This design was run with a modified .lib file in place of the original IHP SG13G2 PDK's. Gate delays, capacitances and power were changed (see the excerpt below), so these are not the results of the original IHP SG13G2. The PDK's .lef, .gds and wire RC files are unchanged.

**src/rtl/pipe_stage_reg.sv**
```systemverilog
// pipe_stage_reg
//   Generic inter-stage pipeline register for the pipelined MIPS core. It
//   carries a packed datapath bundle and a packed control bundle between two
//   stages. Flow control is valid/ready, and a two-entry skid buffer lets
//   in_ready come straight from a flop. A synchronous flush squashes every
//   held entry and inserts a bubble. All state changes on the falling edge
//   of clk.
//
//   Ports
//     clk        clock (falling-edge active)
//     reset      asynchronous, active-low reset
//     flush      synchronous squash of all held entries
//     in_valid   upstream entry valid
//     in_ready   stage can accept an entry (registered)
//     in_data    upstream datapath bundle, word 0 in the LSBs
//     in_ctrl    upstream control bundle
//     out_valid  downstream entry valid (registered)
//     out_ready  downstream accepts
//     out_data   held datapath bundle
//     out_ctrl   held control bundle, forced to zero on a bubble
//
//   Optional build macro PIPE_STAGE_STATS_EN adds the outputs stall_cycles
//   and bubble_cycles (32-bit wrapping event counters).
//
//   state | meaning
//   ------+---------------------------------------------------
//   EMPTY | nothing held; out_valid=0, in_ready=1
//   ONE   | main entry presented, skid free; in_ready=1
//   FULL  | main presented and skid occupied; in_ready=0
module pipe_stage_reg #(
  parameter int DATA_W         = 32,
  parameter int NUM_WORDS      = 6,
  parameter int CTRL_W         = 16,
  parameter int FLUSH_CLR_DATA = 0
) (
  input  logic                          clk,
  input  logic                          reset,
  input  logic                          flush,
  input  logic                          in_valid,
  output logic                          in_ready,
  input  logic [NUM_WORDS*DATA_W-1:0]   in_data,
  input  logic [CTRL_W-1:0]             in_ctrl,
  output logic                          out_valid,
  input  logic                          out_ready,
  output logic [NUM_WORDS*DATA_W-1:0]   out_data,
  output logic [CTRL_W-1:0]             out_ctrl
`ifdef PIPE_STAGE_STATS_EN
  ,
  output logic [31:0]                   stall_cycles,
  output logic [31:0]                   bubble_cycles
`endif
);

  localparam int BUS_W = NUM_WORDS * DATA_W;

  localparam logic [1:0] EMPTY = 2'd0;
  localparam logic [1:0] ONE   = 2'd1;
  localparam logic [1:0] FULL  = 2'd2;

  logic [1:0]        state_q, state_d;
  logic [BUS_W-1:0]  main_data_q, main_data_d;
  logic [CTRL_W-1:0] main_ctrl_q, main_ctrl_d;
  logic [BUS_W-1:0]  skid_data_q, skid_data_d;
  logic [CTRL_W-1:0] skid_ctrl_q, skid_ctrl_d;
  logic              in_ready_q;
  logic              out_valid_q;
  logic              in_fire;
  logic              out_fire;

  assign in_fire  = in_valid & in_ready_q;
  assign out_fire = out_valid_q & out_ready;

  always_comb begin
    state_d     = state_q;
    main_data_d = main_data_q;
    main_ctrl_d = main_ctrl_q;
    skid_data_d = skid_data_q;
    skid_ctrl_d = skid_ctrl_q;

    if (flush) begin
      // An out_fire in this cycle was already seen downstream; an in_fire is dropped.
      state_d     = EMPTY;
      main_ctrl_d = '0;
      skid_ctrl_d = '0;
      if (FLUSH_CLR_DATA != 0) begin
        main_data_d = '0;
        skid_data_d = '0;
      end
    end else begin
      case (state_q)
        EMPTY: begin
          if (in_fire) begin
            state_d     = ONE;
            main_data_d = in_data;
            main_ctrl_d = in_ctrl;
          end
        end
        ONE: begin
          if (in_fire && out_fire) begin
            main_data_d = in_data;
            main_ctrl_d = in_ctrl;
          end else if (in_fire) begin
            // Downstream stalled: park the newcomer behind the presented entry.
            state_d     = FULL;
            skid_data_d = in_data;
            skid_ctrl_d = in_ctrl;
          end else if (out_fire) begin
            state_d = EMPTY;
          end
        end
        FULL: begin
          if (out_fire) begin
            state_d     = ONE;
            main_data_d = skid_data_q;
            main_ctrl_d = skid_ctrl_q;
          end
        end
        default: state_d = EMPTY;
      endcase
    end
  end

  always_ff @(negedge clk or negedge reset) begin
    if (!reset) begin
      state_q     <= EMPTY;
      main_data_q <= '0;
      main_ctrl_q <= '0;
      skid_data_q <= '0;
      skid_ctrl_q <= '0;
      in_ready_q  <= 1'b1;
      out_valid_q <= 1'b0;
    end else begin
      state_q     <= state_d;
      main_data_q <= main_data_d;
      main_ctrl_q <= main_ctrl_d;
      skid_data_q <= skid_data_d;
      skid_ctrl_q <= skid_ctrl_d;
      // Handshake outputs are decoded from the next state so both leave a flop.
      in_ready_q  <= (state_d != FULL);
      out_valid_q <= (state_d != EMPTY);
    end
  end

  assign in_ready  = in_ready_q;
  assign out_valid = out_valid_q;
  assign out_data  = main_data_q;
  // Bubble guarantee: no stray RegWrite/MemWrite/Branch leaks out on an empty slot.
  assign out_ctrl  = out_valid_q ? main_ctrl_q : '0;

`ifdef PIPE_STAGE_STATS_EN
  logic [31:0] stall_q;
  logic [31:0] bubble_q;

  always_ff @(negedge clk or negedge reset) begin
    if (!reset) begin
      stall_q  <= '0;
      bubble_q <= '0;
    end else begin
      if (out_valid_q && !out_ready) begin
        stall_q <= stall_q + 32'd1;
      end
      if (!out_valid_q || flush) begin
        bubble_q <= bubble_q + 32'd1;
      end
    end
  end

  assign stall_cycles  = stall_q;
  assign bubble_cycles = bubble_q;
`endif

endmodule
```
**config.mk**
```make
export PLATFORM = ihp-sg13g2
export DESIGN_NAME = pipe_stage_reg
export DESIGN_NICKNAME = d
export VERILOG_FILES = /design/src/rtl/pipe_stage_reg.sv
export SDC_FILE = /design/constraint.sdc
export NUM_CORES = 1
export LEC_CHECK = 0
export BUFFER_PORTS_ARGS = -buffer_cell sg13g2_buf_1
export CORE_MARGIN = 22
export CORE_UTILIZATION = 60
export CTS_CLUSTER_SIZE = 8
export DETAILED_ROUTE_END_ITERATION = 8
export LIB_FILES = /design/modified/sg13g2_stdcell_typ_1p20V_25C.lib
export PLACE_DENSITY = 0.95
export REMOVE_ABC_BUFFERS = 1
export SLEW_MARGIN = 20
export SYNTH_ARGS = -nofsm -noshare
export SYNTH_HDL_FRONTEND = slang
export SYNTH_SLANG_ARGS = --single-unit
```
**constraint.sdc**
```tcl
create_clock -name clk -period 4.6 [get_ports clk]
set_clock_uncertainty 0.1 [all_clocks]
set_input_delay 0.46 -clock clk [delete_from_list [all_inputs] [get_ports clk]]
set_output_delay 0.46 -clock clk [all_outputs]
set_load 0.03 [all_outputs]
```
**ihp-sg13g2_excerpts/config.mk**
```make
# Some lines of ihp-sg13g2/config.mk
# The design's config.mk overrides what is set with ?=.
export DONT_USE_CELLS += \
sg13g2_lgcp_1 \
sg13g2_sighold \
sg13g2_slgcp_1 \
sg13g2_dfrbp_2
export MIN_ROUTING_LAYER    ?= Metal2
export MAX_ROUTING_LAYER    ?= Metal5
```
**ihp-sg13g2_excerpts/tech.lef**
```lef
# Some lines of ihp-sg13g2/lef/sg13g2_tech.lef
LAYER Metal1
  TYPE ROUTING ;
  DIRECTION HORIZONTAL ;
  PITCH 0.42 ;
  WIDTH 0.16 ;
END Metal1
LAYER Metal2
  TYPE ROUTING ;
  DIRECTION VERTICAL ;
  PITCH 0.48 ;
  WIDTH 0.20 ;
END Metal2
LAYER Metal3
  TYPE ROUTING ;
  DIRECTION HORIZONTAL ;
  PITCH 0.42 ;
  WIDTH 0.20 ;
END Metal3
LAYER Metal4
  TYPE ROUTING ;
  DIRECTION VERTICAL ;
  PITCH 0.48 ;
  WIDTH 0.20 ;
END Metal4
LAYER Metal5
  TYPE ROUTING ;
  DIRECTION HORIZONTAL ;
  PITCH 0.42 ;
  WIDTH 0.20 ;
END Metal5
# Some lines of ihp-sg13g2/lef/sg13g2_stdcell.lef
SITE CoreSite
  CLASS CORE ;
  SIZE 0.48 BY 3.78 ;
END CoreSite
```
**ihp-sg13g2_excerpts/setRC.tcl**
```tcl
# Some lines of ihp-sg13g2/setRC.tcl
# Resistance in kohm and capacitance in pF, per um of wire. Final timing uses extracted values instead.
set_layer_rc -layer Metal2 -resistance 2.53519E-03 -capacitance 1.69121E-04
set_layer_rc -layer Metal3 -resistance 1.54329E-03 -capacitance 1.82832E-04
set_layer_rc -layer Metal4 -resistance 6.31424E-04 -capacitance 1.66454E-04
set_layer_rc -layer Metal5 -resistance 6.84051E-04 -capacitance 8.57431E-05
set_wire_rc -signal -resistance 2.07259E-03 -capacitance 1.73072E-04
set_wire_rc -clock -resistance 2.48603E-03 -capacitance 1.44812E-04
```
**ihp-sg13g2_excerpts/modified/cells.lib**
```liberty
/* Modified .lib (not the original IHP SG13G2 values) */
/* An excerpt, not the whole library; the values are the modified ones that the flow read. It holds,
   for a selection of cell families, the type with the most instances after synthesis of run 1. The
   tables are samples, cut to their first index points. Everything else is left out. */
/* /design/modified/sg13g2_stdcell_typ_1p20V_25C.lib (modified) */
library (sg13g2_stdcell_typ_1p20V_25C) {
  delay_model : table_lookup;
  capacitive_load_unit (1,pf);
  leakage_power_unit : "1pW";
  time_unit : "1ns";
  voltage_unit : "1V";
  nom_voltage : 1.2;
  power_lut_template (POWER_7x7ds1) {
    variable_1 : input_transition_time;
    variable_2 : total_output_net_capacitance;
  }
  lu_table_template (TIMING_DELAY_7x7ds1) {
    variable_1 : input_net_transition;
    variable_2 : total_output_net_capacitance;
  }
  power_lut_template (passive_POWER_7x1ds1) {
    variable_1 : input_transition_time;
  }
  cell (sg13g2_a21oi_1) {
    area : 9.072;
    cell_leakage_power : 112.187;
    pin (Y) {
      direction : "output";
      function : "!((A1*A2)+B1)";
      max_capacitance : 0.3;
      timing () {
        related_pin : "A1";
        timing_sense : negative_unate;
        timing_type : combinational;
        cell_rise (TIMING_DELAY_7x7ds1) {
          index_1 ("0.0186, 0.0966, 0.174");
          index_2 ("0.001, 0.0234");
          values ( \
            "0.0403428, 0.153685", \
            "0.0624771, 0.181599", \
            "0.0745935, 0.205069" \
          );
        }
      }
    }
    pin (A1) {
      direction : "input";
      capacitance : 0.00403865;
      rise_capacitance : 0.00400113;
      fall_capacitance : 0.00407617;
    }
    pin (A2) {
      direction : "input";
      capacitance : 0.00408632;
      rise_capacitance : 0.0041484;
      fall_capacitance : 0.00402423;
    }
    pin (B1) {
      direction : "input";
      capacitance : 0.00385691;
      rise_capacitance : 0.00395139;
      fall_capacitance : 0.00376244;
    }
  }
  cell (sg13g2_and2_1) {
    area : 9.072;
    cell_leakage_power : 149.995;
    pin (X) {
      direction : "output";
      function : "(A*B)";
      max_capacitance : 0.3;
      timing () {
        related_pin : "A";
        timing_sense : positive_unate;
        timing_type : combinational;
        cell_rise (TIMING_DELAY_7x7ds1) {
          index_1 ("0.0186, 0.0966");
          index_2 ("0.001, 0.0234, 0.039");
          values ( \
            "0.0762421, 0.155344, 0.205603", \
            "0.11326, 0.193482, 0.243653" \
          );
        }
      }
    }
    pin (A) {
      direction : "input";
      capacitance : 0.00272054;
      rise_capacitance : 0.00272248;
      fall_capacitance : 0.00271859;
    }
    pin (B) {
      direction : "input";
      capacitance : 0.00271365;
      rise_capacitance : 0.00277077;
      fall_capacitance : 0.00265653;
    }
  }
  cell (sg13g2_buf_16) {
    area : 45.36;
    cell_leakage_power : 1025.19;
    pin (X) {
      direction : "output";
      function : "A";
      max_capacitance : 4.8;
      timing () {
        related_pin : "A";
        timing_sense : positive_unate;
        timing_type : combinational;
        cell_rise (TIMING_DELAY_7x7ds1) {
          index_1 ("0.0186, 0.0966, 0.174");
          index_2 ("0.001, 0.3744");
          values ( \
            "0.0722008, 0.167625", \
            "0.120757, 0.217721", \
            "0.152254, 0.251818" \
          );
        }
      }
      internal_power () {
        related_pin : "A";
        rise_power (POWER_7x7ds1) {
          index_1 ("0.0186, 0.0966, 0.174");
          index_2 ("0.001, 0.3744");
          values ( \
            "0.086432, 0.0961845", \
            "0.0850729, 0.091842", \
            "0.0864574, 0.0903585" \
          );
        }
      }
    }
    pin (A) {
      direction : "input";
      capacitance : 0.0257453;
      rise_capacitance : 0.0261771;
      fall_capacitance : 0.0253136;
    }
  }
  cell (sg13g2_dfrbpq_1) {
    area : 48.9888;
    cell_leakage_power : 668.776;
    pin (Q) {
      direction : "output";
      function : "IQ";
      max_capacitance : 0.3;
      timing () {
        related_pin : "CLK";
        timing_sense : non_unate;
        timing_type : rising_edge;
        cell_rise (TIMING_DELAY_7x7ds1) {
          index_1 ("0.0186, 0.0966, 0.174");
          index_2 ("0.001, 0.0234, 0.039");
          values ( \
            "0.187574, 0.265867, 0.317846", \
            "0.23266, 0.311642, 0.363761", \
            "0.263462, 0.3423, 0.394405" \
          );
        }
      }
    }
    pin (CLK) {
      direction : "input";
      capacitance : 0.00412682;
      rise_capacitance : 0.00442433;
      fall_capacitance : 0.00377973;
      internal_power () {
        rise_power (passive_POWER_7x1ds1) {
          index_1 ("0.0186, 0.0966");
          values ( \
            "0.015576, 0.0150313" \
          );
        }
      }
    }
    pin (D) {
      direction : "input";
      capacitance : 0.00211523;
      rise_capacitance : 0.0021002;
      fall_capacitance : 0.00213028;
    }
    pin (RESET_B) {
      direction : "input";
      capacitance : 0.00757912;
      rise_capacitance : 0.00759392;
      fall_capacitance : 0.00756679;
    }
    ff (IQ,IQN) {
      clear : "RESET_B'";
      clocked_on : "CLK";
      next_state : "D";
    }
  }
  cell (sg13g2_inv_1) {
    area : 5.4432;
    cell_leakage_power : 62.3732;
    pin (Y) {
      direction : "output";
      function : "!(A)";
      max_capacitance : 0.3;
      timing () {
        related_pin : "A";
        timing_sense : negative_unate;
        timing_type : combinational;
        cell_rise (TIMING_DELAY_7x7ds1) {
          index_1 ("0.0186, 0.0966");
          index_2 ("0.001, 0.0234");
          values ( \
            "0.0213873, 0.0882928", \
            "0.0414267, 0.132474" \
          );
        }
      }
    }
    pin (A) {
      direction : "input";
      capacitance : 0.00430117;
      rise_capacitance : 0.0043788;
      fall_capacitance : 0.00422357;
    }
  }
  cell (sg13g2_mux2_1) {
    area : 18.144;
    cell_leakage_power : 236.485;
    pin (X) {
      direction : "output";
      function : "(!S*A0)+(S*A1)";
      max_capacitance : 0.3;
      timing () {
        related_pin : "A0";
        timing_sense : positive_unate;
        timing_type : combinational;
        cell_rise (TIMING_DELAY_7x7ds1) {
          index_1 ("0.0186, 0.0966");
          index_2 ("0.001, 0.0234, 0.039");
          values ( \
            "0.0987584, 0.187037, 0.242526", \
            "0.143152, 0.231846, 0.287456" \
          );
        }
      }
      internal_power () {
        related_pin : "S";
        rise_power (POWER_7x7ds1) {
          index_1 ("0.0186, 0.0966");
          index_2 ("0.001, 0.0234");
          values ( \
            "0.0124352, 0.0129566", \
            "0.01231, 0.012805" \
          );
        }
      }
    }
    pin (A0) {
      direction : "input";
      capacitance : 0.00344788;
      rise_capacitance : 0.00350053;
      fall_capacitance : 0.00339522;
    }
    pin (A1) {
      direction : "input";
      capacitance : 0.00357692;
      rise_capacitance : 0.00362936;
      fall_capacitance : 0.00352448;
    }
    pin (S) {
      direction : "input";
      capacitance : 0.00626238;
      rise_capacitance : 0.00631977;
      fall_capacitance : 0.006205;
    }
  }
  cell (sg13g2_nand2_1) {
    area : 7.2576;
    cell_leakage_power : 103.994;
    pin (Y) {
      direction : "output";
      function : "!(A*B)";
      max_capacitance : 0.3;
      timing () {
        related_pin : "A";
        timing_sense : negative_unate;
        timing_type : combinational;
        cell_rise (TIMING_DELAY_7x7ds1) {
          index_1 ("0.0186, 0.0966");
          index_2 ("0.001, 0.0234");
          values ( \
            "0.016357, 0.0625394", \
            "0.031468, 0.0932494" \
          );
        }
      }
    }
    pin (A) {
      direction : "input";
      capacitance : 0.00360741;
      rise_capacitance : 0.00365955;
      fall_capacitance : 0.00355528;
    }
    pin (B) {
      direction : "input";
      capacitance : 0.00372265;
      rise_capacitance : 0.00387004;
      fall_capacitance : 0.00357525;
    }
  }
  cell (sg13g2_nor2b_1) {
    area : 9.072;
    cell_leakage_power : 161.52;
    pin (Y) {
      direction : "output";
      function : "!(A+!B_N)";
      max_capacitance : 0.3;
      timing () {
        related_pin : "A";
        timing_sense : negative_unate;
        timing_type : combinational;
        cell_rise (TIMING_DELAY_7x7ds1) {
          index_1 ("0.0186, 0.0966, 0.174");
          index_2 ("0.001, 0.0234, 0.039");
          values ( \
            "0.0342623, 0.163045, 0.250508", \
            "0.0565065, 0.197259, 0.284834", \
            "0.0684978, 0.229698, 0.318654" \
          );
        }
      }
    }
    pin (A) {
      direction : "input";
      capacitance : 0.00400517;
      rise_capacitance : 0.00410641;
      fall_capacitance : 0.00390392;
    }
    pin (B_N) {
      direction : "input";
      capacitance : 0.00310432;
      rise_capacitance : 0.0031457;
      fall_capacitance : 0.00306296;
    }
  }
  cell (sg13g2_o21ai_1) {
    area : 9.072;
    cell_leakage_power : 107.644;
    pin (Y) {
      direction : "output";
      function : "!((A1+A2)*B1)";
      max_capacitance : 0.3;
      timing () {
        related_pin : "A1";
        timing_sense : negative_unate;
        timing_type : combinational;
        cell_rise (TIMING_DELAY_7x7ds1) {
          index_1 ("0.0186, 0.0966");
          index_2 ("0.001, 0.0234");
          values ( \
            "0.0574837, 0.192319", \
            "0.0819995, 0.220188" \
          );
        }
      }
    }
    pin (A1) {
      direction : "input";
      capacitance : 0.00404586;
      rise_capacitance : 0.00415702;
      fall_capacitance : 0.0039347;
    }
    pin (A2) {
      direction : "input";
      capacitance : 0.00400872;
      rise_capacitance : 0.00423305;
      fall_capacitance : 0.00378439;
    }
    pin (B1) {
      direction : "input";
      capacitance : 0.00385156;
      rise_capacitance : 0.00395954;
      fall_capacitance : 0.00374357;
    }
  }
}
```
Results with the modified .lib:
Use of the excerpt's cells after synthesis of run 1.
Instances and area: mux2_1 (number 592, area 10741.2 um^2); dfrbpq_1 (number 420, area 20575.3 um^2); nand2_1 (number 67, area 486.3 um^2); buf_16 (number 40, area 1814.4 um^2); a21oi_1 (number 36, area 326.6 um^2); and2_1 (number 18, area 163.3 um^2); nor2b_1 (number 16, area 145.2 um^2); inv_1 (number 4, area 21.8 um^2); o21ai_1 (number 2, area 18.1 um^2); types not in the excerpt (14) (number 58, area 674.9 um^2); total (number 1253, area 34967.1 um^2).

Results with the modified .lib:
==> results.cfg, run 1 <==
[sta]
slew_viol_final = 0
rsz0062_at_grt = no
relSlewSlack_pct = 82.5
finalHoldViolCount = 0
tightest_slew_ns = 0.440
setup_viol = 0
drv_fanout = 0

[cts]
clkTransAtPathRegs_ns = 0.04
clockBufferDepth = 3
ctsHtreeMaxLevel = 3
insertion_delay_ns = 0.57
ctsHoldBuffers = 0
cts_tree = done
cts_root_buffer = buf_8
cts_setup_buffers = 0
cts.sinks = 420
cts_buffers = 62
post_cts_resized = 0

[placement]
place_inst = 1815
port_buffers = 422
hpwl_um = 56500
place_area_um2 = 37900
gp_congestion = 0.592

[drt]
drt-initial-drc-count = 1210
drc = 0
routed_wl_um = 83900
first_pass_iters = 5
wl_per_cell_um = 36.5
vias_per_cell = 6.34
num_vias = 14600
drtAntennaViolNets = 0

[floorplanning]
dieWidth_um = 285
core_um2 = 57400
start_util_pct = 60.9
io_pins = 423
placementRows = 63
die_area_um2 = 81500
die_y_um = 285
taps = 0

[power_and_ir_drop]
clock_power_share_pct = 28.2
power.switching_uw = 4220
powerDensity_nw_per_um2 = 413
vdd_drop_max_mv = 5.39
p_sw_share_pct = 23.8
intPower_uw = 13500
power.share.sequential_pct = 56.7
pwr-share-comb_pct = 15.1
p_leak_uw = 1.55

[critical_path]
crit_family = buffers and inverters
cp_max_fo = 7
cp.required_ns = 4.04
cp-end-kind = primary output
cp_data_arrival_time_ns = 3.83
crit_path_start_kind = register
slowest_delay_ns = 0.34
r2r_cells = 7
timing.critical_path.mode_cell = buf_1
crit_buf_inv = 2
path_depth = 3
criticalPathCategory = reg -> out
crit_slowest_cell = dfrbpq_1
path_cells = buf_1 -> and2_1 -> buf_1

[global_routing]
overflow = 0
grt_pass1_vias = 14900
grtUsageTotal_pct = 13.1
grt_first_pass_wirelength_um = 123000
grt_max_degree = 9
antenna_found_initial = 0

[logic_synthesis]
synthFlopType = dfrbpq_1
yosysTopAreaCellShare_pct = 58.8
syn-cell-area_um2 = 35000
synth.most_common_cell = mux2_1
ys_ff_latch = 420
avgSynthCellArea_um2 = 27.9
synth_area_leaders = dfrbpq_1, mux2_1, buf_16, nand2_1, a21oi_1
ys_seq_area_share_pct = 58.8
yosysTopAreaCell = dfrbpq_1
netlist_top_cells_count = mux2_1, dfrbpq_1, nand2_1
ys_warn_count = 1
synth.distinct_cells = 23
synthCells = 1253

[final_layout]
stdcell_count = 2300
n_fill_cell = 1904
final_nets = 2511
ff_latch_area_um2 = 20600
multi_input_area_um2 = 12000
final_area_um2 = 42900
diodes = 0
drive_gt1_share_pct = 6.96
area_delta_synth_final_pct = 22.7

[run_status]
status = finished, final reports clean

[min_path]
min_path_cells = 2
hold_class = reg -> reg

[run]
maxCapViolCount = 0
per-stage QoR:
step	setup TNS [ns]	power, uW	hold slack (ns)	utilization [%]	setup slack (ns)
after floorplan	-1140.91	12700	0.205	-	-3.46
after global placement	0	13100	0.222	66.0	0.137
after detailed placement	-3.98	13300	0.224	66.0	-0.188
after CTS	0	17700	0.235	74.8	0.152
after global routing	0	18200	0.251	74.8	0.0821
final	0	17700	0.235	74.8	0.209
cells by family after synthesis:
| group | Yosys count | share of synthesized area [%] |
|---|---|---|
| simple gates | 112 | 2.62 |
| buf+inv | 89 | 6.76 |
| flops | 420 | 58.8 |
| mux | 592 | 30.7 |
| compound gates | 40 | 1.06 |
tightest hold or removal path, stage by stage (launching register included):
cell and delay, ns:
dfrbpq_1 0.22, nand2_1 0.03, a21oi_1 0.05
layout make-up:
class | count | area share, %
Clock buffer | 65 | 6.42
Clock inverter | 421 | 5.35
Inverter | 3 | 0.0381
Multi-Input combinational cell | 744 | 28.0
Sequential cell | 420 | 48.0
Timing Repair Buffer | 647 | 12.2
path summary, 6_finish.rpt:
path | startpoint | to | slack, ns
setup / recovery | out_valid | out_ctrl[0] | 0.21
hold / removal | skid_ctrl_q[5] | skid_ctrl_q[5] | 0.24
setup reg to reg | state_q[1] | out_data[131] | 1.79
hold reg to reg | skid_ctrl_q[5] | skid_ctrl_q[5] | 0.24
max in group asynchronous | reset | out_data[117] | 0.95
min in group asynchronous | reset | skid_ctrl_q[14] | 2.73
sequential cells by signal, summed over array words and instances, names as in the netlist:
register / flops
skid_ctrl_q: 16
out_data: 192
skid_data_q: 192
state_q: 2
out_valid: 1
in_ready: 1
main_ctrl_q: 16
routing by layer:
| metal | GRT usage [%] | vias to the layer above | share of wire [%] | wire length, um |
|---|---|---|---|---|
| Metal1 | - | 6893 | - | - |
| Metal5 | 0 | - | 0.085 | 71 |
| Metal2 | 35.7 | 7051 | 55 | 46400 |
| Metal3 | 18.1 | 621 | 39 | 33000 |
| Metal4 | 0.767 | 9 | 5.3 | 4430 |
placed cells by master (no fill, tap or decap), types with 11 or more instances in the layout:
cell / Yosys / final
mux2_1: 592 / 592
buf_1: 16 / 558
inv_1: 4 / 423
dfrbpq_1: 420 / 420
nand2_1: 67 / 67
buf_16: 40 / 56
buf_2: 15 / 56
a21oi_1: 36 / 36
buf_8: 8 / 31
and2_1: 18 / 18
nor2b_1: 16 / 16
buf_4: 6 / 11
power by group through the flow:
stage	Clock [uW]	Sequential [uW]	Combinational [uW]
3_3_place_gp	581	10000	2530
2_1_floorplan	581	10400	1760
6_report	5000	10100	2670
5_1_grt	5260	10100	2800
4_1_cts	4950	10000	2680
3_5_place_dp	581	10100	2630
Note: power is estimated with default switching activity, not from simulation.
==> inputs of run 2 (changes only) <==
--- a/config.mk
+++ b/config.mk
@@ -6,6 +6,7 @@
 export NUM_CORES = 1
 export LEC_CHECK = 0
 export BUFFER_PORTS_ARGS = -buffer_cell sg13g2_buf_1
+export CAP_MARGIN = 20
 export CORE_MARGIN = 22
 export CORE_UTILIZATION = 60
 export CTS_CLUSTER_SIZE = 8
@@ -13,6 +14,7 @@
 export LIB_FILES = /design/modified/sg13g2_stdcell_typ_1p20V_25C.lib
 export PLACE_DENSITY = 0.95
 export REMOVE_ABC_BUFFERS = 1
+export SETUP_SLACK_MARGIN = 0.5
 export SLEW_MARGIN = 20
 export SYNTH_ARGS = -nofsm -noshare
 export SYNTH_HDL_FRONTEND = slang
Results with the modified .lib:
==> results.cfg, run 2 (same netlist as run 1, synthesis figures left out) <==
[run]
maxCapViolCount = 0

[final_layout]
final_common_cell = mux2_1
final_core_util_pct = 75.3
stdcell_count = 2301
ff_latch_area_um2 = 20600
area_delta_synth_final_pct = 23.6
most-common-layout-cells = mux2_1, buf_1, inv_1, dfrbpq_1, nand2_1
diodes = 0
multi_input_area_um2 = 12100
final_nets = 2512
n_fill_cell = 1863
drive_gt1_share_pct = 8.65

[placement]
hpwl_um = 56500
port_buffers = 422
place_inst = 1815
gp_congestion = 0.592
place_ws_ns = -0.188

[cts]
clockBufferDepth = 3
cts_root_buffer = buf_8
cts_buffers = 62
insertion_delay_ns = 0.58
cts_tree = done
clkTransAtPathRegs_ns = 0.04
cts.sinks = 420
ctsHtreeMaxLevel = 3
ctsHoldBuffers = 0

[global_routing]
busiest_layer = Metal2
grt_pass1_vias = 14900
use_metal2_pct = 36.0
grtUsageTotal_pct = 13.2
grtUsagemetal4_pct = 0.788
antenna_found_initial = 0
overflow = 0
grt_max_degree = 9
metal3_usage_pct = 18.2
grt_first_pass_wirelength_um = 123000

[floorplanning]
start_util_pct = 60.9
taps = 0
die_area_um2 = 81500
core_um2 = 57400
die_y_um = 285
io_pins = 423
placementRows = 63
dieWidth_um = 285

[sta]
finalSetupTns_ns = 0
rsz0062_at_grt = yes
fin_ws_ns = 0.414
slew_viol_final = 0
relSlewSlack_pct = 82.5
drv_fanout = 0
tightest_slew_ns = 0.438
setup_viol = 0
finalHoldViolCount = 0

[drt]
drt-initial-drc-count = 1268
num_vias = 14700
drtAntennaViolNets = 0
wl_per_cell_um = 37.0
routed_wl_um = 85200
first_pass_iters = 4
vias_per_cell = 6.40
drc = 0

[critical_path]
crit_path_start_kind = register
cp.required_ns = 4.04
cp-end-kind = primary output
criticalPathCategory = reg -> out
cp_data_arrival_time_ns = 3.63
cp_max_fo = 7
r2r_cells = 7

[min_path]
hold_class = reg -> reg
min_path_cells = 2

[power_and_ir_drop]
p_leak_uw = 1.53
vdd_drop_max_mv = 5.38
powerDensity_nw_per_um2 = 411

[run_status]
status = finished, final reports clean
run 2: cell types whose count changed in the layout (fill, tap and decap cells not counted), sizes merged:
cell / before / now
buf: 712 / 713
run 2: what timing repair did:
item,in CTS,in global routing
setup buffers,1,0
gates resized for setup,44,15
pin swaps,2,1
setup endpoints to repair,46,22
run 2: per-layer routing:
| layer | wire [um] | up-vias |
|---|---|---|
| Metal2 | 47200 | 7167 |
| Metal1 | - | 6902 |
| Metal3 | 33200 | 656 |
| Metal4 | 4740 | 4 |
| Metal5 | 20 | - |
run 2: path summary, 6_finish.rpt:
check | start | endpoint | slack (ns)
worst min-delay path | skid_ctrl_q[5] | skid_ctrl_q[5] | 0.24
worst min register to register | skid_ctrl_q[5] | skid_ctrl_q[5] | 0.24
worst max-delay path | out_valid | out_ctrl[5] | 0.41
min in group asynchronous | reset | skid_ctrl_q[14] | 2.74
max in group asynchronous | reset | out_data[117] | 0.94
worst max register to register | state_q[1] | out_data[131] | 1.80
run 2: where the power goes:
group	total (uW)	internal, uW	switching (uW)
clock	5010	2700	2310
combinational	2700	1390	1310
sequential	10100	9430	622
total	17800	13500	4240
run 2: critical path, cell delays in order, from the launching register on:
cell      delay [ns]
dfrbpq_2        0.34
buf_8           0.18
and2_2          0.15
buf_8           0.12
run 2: area by class of cell:
cell class	instances	area share (%)
clock buffers	65	6.37
clock inverters	421	5.31
inverters	3	0.0378
multi-input cells	744	27.9
flip-flops and latches	420	47.6
repair buffers	648	12.8
run 2: stage by stage:
| stage | hold WS (ns) | area, um^2 | power [uW] |
|---|---|---|---|
| after floorplan | 0.205 | 32600 | 12700 |
| after global placement | 0.222 | 37900 | 13100 |
| after detailed placement | 0.224 | 37900 | 13300 |
| after CTS | 0.235 | 43100 | 17700 |
| after global routing | 0.251 | 43200 | 18200 |
| final | 0.237 | 43200 | 17800 |
==> inputs of run 3 (changes only) <==
--- a/config.mk
+++ b/config.mk
@@ -5,8 +5,10 @@
 export SDC_FILE = /design/constraint.sdc
 export NUM_CORES = 1
 export LEC_CHECK = 0
+export ABC_AREA = 1
 export BUFFER_PORTS_ARGS = -buffer_cell sg13g2_buf_1
 export CAP_MARGIN = 20
+export CORE_ASPECT_RATIO = 0.8
 export CORE_MARGIN = 22
 export CORE_UTILIZATION = 60
 export CTS_CLUSTER_SIZE = 8
Results with the modified .lib:
==> results.cfg, run 3 <==
[cts]
cts_root_buffer = buf_16
clkTransAtPathRegs_ns = 0.03
ctsHtreeMaxLevel = 3
cts_tree = done
insertion_delay_ns = 0.49
cts_buffers = 62
clockBufferDepth = 3
cts.sinks = 420

[floorplanning]
core_um2 = 62700
io_pins = 423
placementRows = 59
die_area_um2 = 87700
die_y_um = 269
dieWidth_um = 326
start_util_pct = 60.7
taps = 0

[run_status]
status = finished, final reports clean

[logic_synthesis]
synth.distinct_cells = 18
yosysTopAreaCell = dfrbpq_1
ys_warn_count = 1
ys_seq_area_share_pct = 54.0
synth.most_common_cell = nand2_1
netlist_top_cells_count = nand2_1, inv_1, dfrbpq_1
syn-cell-area_um2 = 38100
synth_area_leaders = dfrbpq_1, nand2_1, o21ai_1, inv_1, nand3_1
synthFlopType = dfrbpq_1
ys_ff_latch = 420
synthCells = 2525
avgSynthCellArea_um2 = 15.1
yosysTopAreaCellShare_pct = 54.0

[critical_path]
worstReg2RegEnd = out_data[28]
slowest_delay_ns = 0.34
timing.critical_path.mode_cell = buf_1
cp_data_arrival_time_ns = 2.01
rr_startpoint = state_q[0]
cp_max_fo = 8
r2r_cells = 11
crit_family = buffers and inverters
r2r_slack_ns = 2.22
path_cells = buf_1 -> inv_2 -> buf_2 -> buf_1 -> buf_1 -> buf_1 -> nand3_1 -> nand2_1
cp.required_ns = 2.53
crit_path_start_kind = primary input
crit_slowest_cell = buf_1
path_depth = 8
cp-end-kind = register
criticalPathCategory = in -> reg
crit_buf_inv = 6

[power_and_ir_drop]
pwr-share-comb_pct = 15.5
intPower_uw = 13000
fin_total_pwr_uw = 17700
p_leak_uw = 1.62
power.switching_uw = 4640
vdd_drop_max_mv = 19.1
power.share.sequential_pct = 55.1
powerDensity_nw_per_um2 = 378
p_sw_share_pct = 26.2
clock_power_share_pct = 29.4

[drt]
first_pass_iters = 5
route.metal3.wl_um = 42400
num_vias = 22300
wl_per_cell_um = 29.0
top_layer_used = Metal5
drt-initial-drc-count = 2059
routed_wl_um = 105000
dr_wl_metal4_um = 11100
vias_per_cell = 6.15
drt-metal2-wl_um = 51100
drtAntennaViolNets = 0
drc = 0

[placement]
place_ws_ns = -0.0367
place_inst = 3140
port_buffers = 422
place_area_um2 = 41200
hpwl_um = 70800
gp_congestion = 0.623

[final_layout]
final_area_um2 = 46800
final_nets = 3837
stdcell_count = 3626
n_fill_cell = 2459
final_common_cell = nand2_1
most-common-layout-cells = nand2_1, inv_1, buf_1, dfrbpq_1, o21ai_1
diodes = 0
multi_input_area_um2 = 12200
ff_latch_area_um2 = 20600
area_delta_synth_final_pct = 22.9
drive_gt1_share_pct = 5.57

[sta]
tightest_slew_ns = 0.437
timing.hold.ws_ns = 0.216
relSlewSlack_pct = 82.6
finalHoldViolCount = 0
setup_viol = 0
slew_viol_final = 0
rsz0062_at_grt = yes
fin_ws_ns = 0.526
drv_fanout = 0

[min_path]
worstHoldStart = out_data[36]
min_path_cells = 2
holdPathEnd = out_data[36]
hold_class = reg -> reg

[global_routing]
overflow = 0
grt_max_degree = 9
grtUsageTotal_pct = 15.2
grt_first_pass_wirelength_um = 157000
antenna_found_initial = 1
grt_pass1_vias = 21100

[run]
maxCapViolCount = 0
==> run 3: cell count changes after synthesis, sizes merged, moves of 2 or more <==
cell,before,now
a21oi,37,1
nand4,1,18
buf,85,168
nand3,1,211
nor2,3,1
inv,4,425
and2,18,0
mux2,592,0
nor2b,18,0
o21ai,2,400
nor4,2,0
nand2,67,879
==> run 3: per-stage QoR <==
stage / setup TNS (ns) / utilization (%)
4_1_cts: 0 / 74.4
3_3_place_gp: 0 / 65.7
5_1_grt: 0 / 74.6
2_1_floorplan: -2417.55 / -
3_5_place_dp: -0.142 / 65.7
6_report: 0 / 74.6
==> run 3: power by group through the flow <==
stage                     clock network [uW]  registers [uW]  logic (uW)
final                                   5190            9750        2740
after global routing                    5450            9810        2940
after CTS                               5110            9740        2710
after detailed placement                 581            9760        2590
after global placement                   581            9710        2470
after floorplan                          581           10100        1470
==> run 3: worst reg2reg max path: cells and delay by family (launching register included) <==
family          cells  stage delay [ns]
simple gates        4             0.35
buf+inv             6             1.46
compound gates      1             0.06
flops               1             0.27
==> run 3: worst max-delay path by stage <==
stage          startpoint          endpoint  slack, ns
6_report            flush      out_data[57]       0.53
3_3_place_gp        flush     out_data[176]       0.22
3_5_place_dp        flush  skid_data_q[106]      -0.04
4_1_cts         out_valid      out_ctrl[12]       0.48
2_1_floorplan       flush    skid_data_q[0]      -7.63
5_1_grt         out_valid      out_ctrl[12]       0.45
==> run 3: metal layers <==
layer,track usage (%),vias to the layer above
Metal1,-,10300
Metal2,39.2,10200
Metal3,21.6,1671
Metal4,1.75,58
Metal5,0.186,-
==> run 3: logic make-up (layout without fill, tap and decap cells) <==
group | count (synthesis) | count (layout) | share of synthesized area [%]
AND/OR/NAND/NOR | 1111 | 1111 | 22.4
buffers and inverters | 593 | 1694 | 14.0
flip-flops | 420 | 420 | 54.0
AO/OA/AOI/OAI | 401 | 401 | 9.56
==> run 3: cell type report <==
type                    instances  area share, %
flip-flops and latches        420           43.9
multi-input cells            1512           26.1
repair buffers                784           13.7
clock buffers                  65           6.30
inverters                     424           5.06
clock inverters               421           4.91
==> run 3: timing repair <==
| item | 4_1_cts | 5_1_grt |
|---|---|---|
| pin swaps | 0 | 1 |
| setup endpoints to repair | 18 | 24 |
| hold buffers | 0 | 0 |
| gates cloned | 0 | 0 |
| gates resized for setup | 40 | 33 |
| hold endpoints to repair | 0 | 0 |
| setup buffers | 1 | 0 |
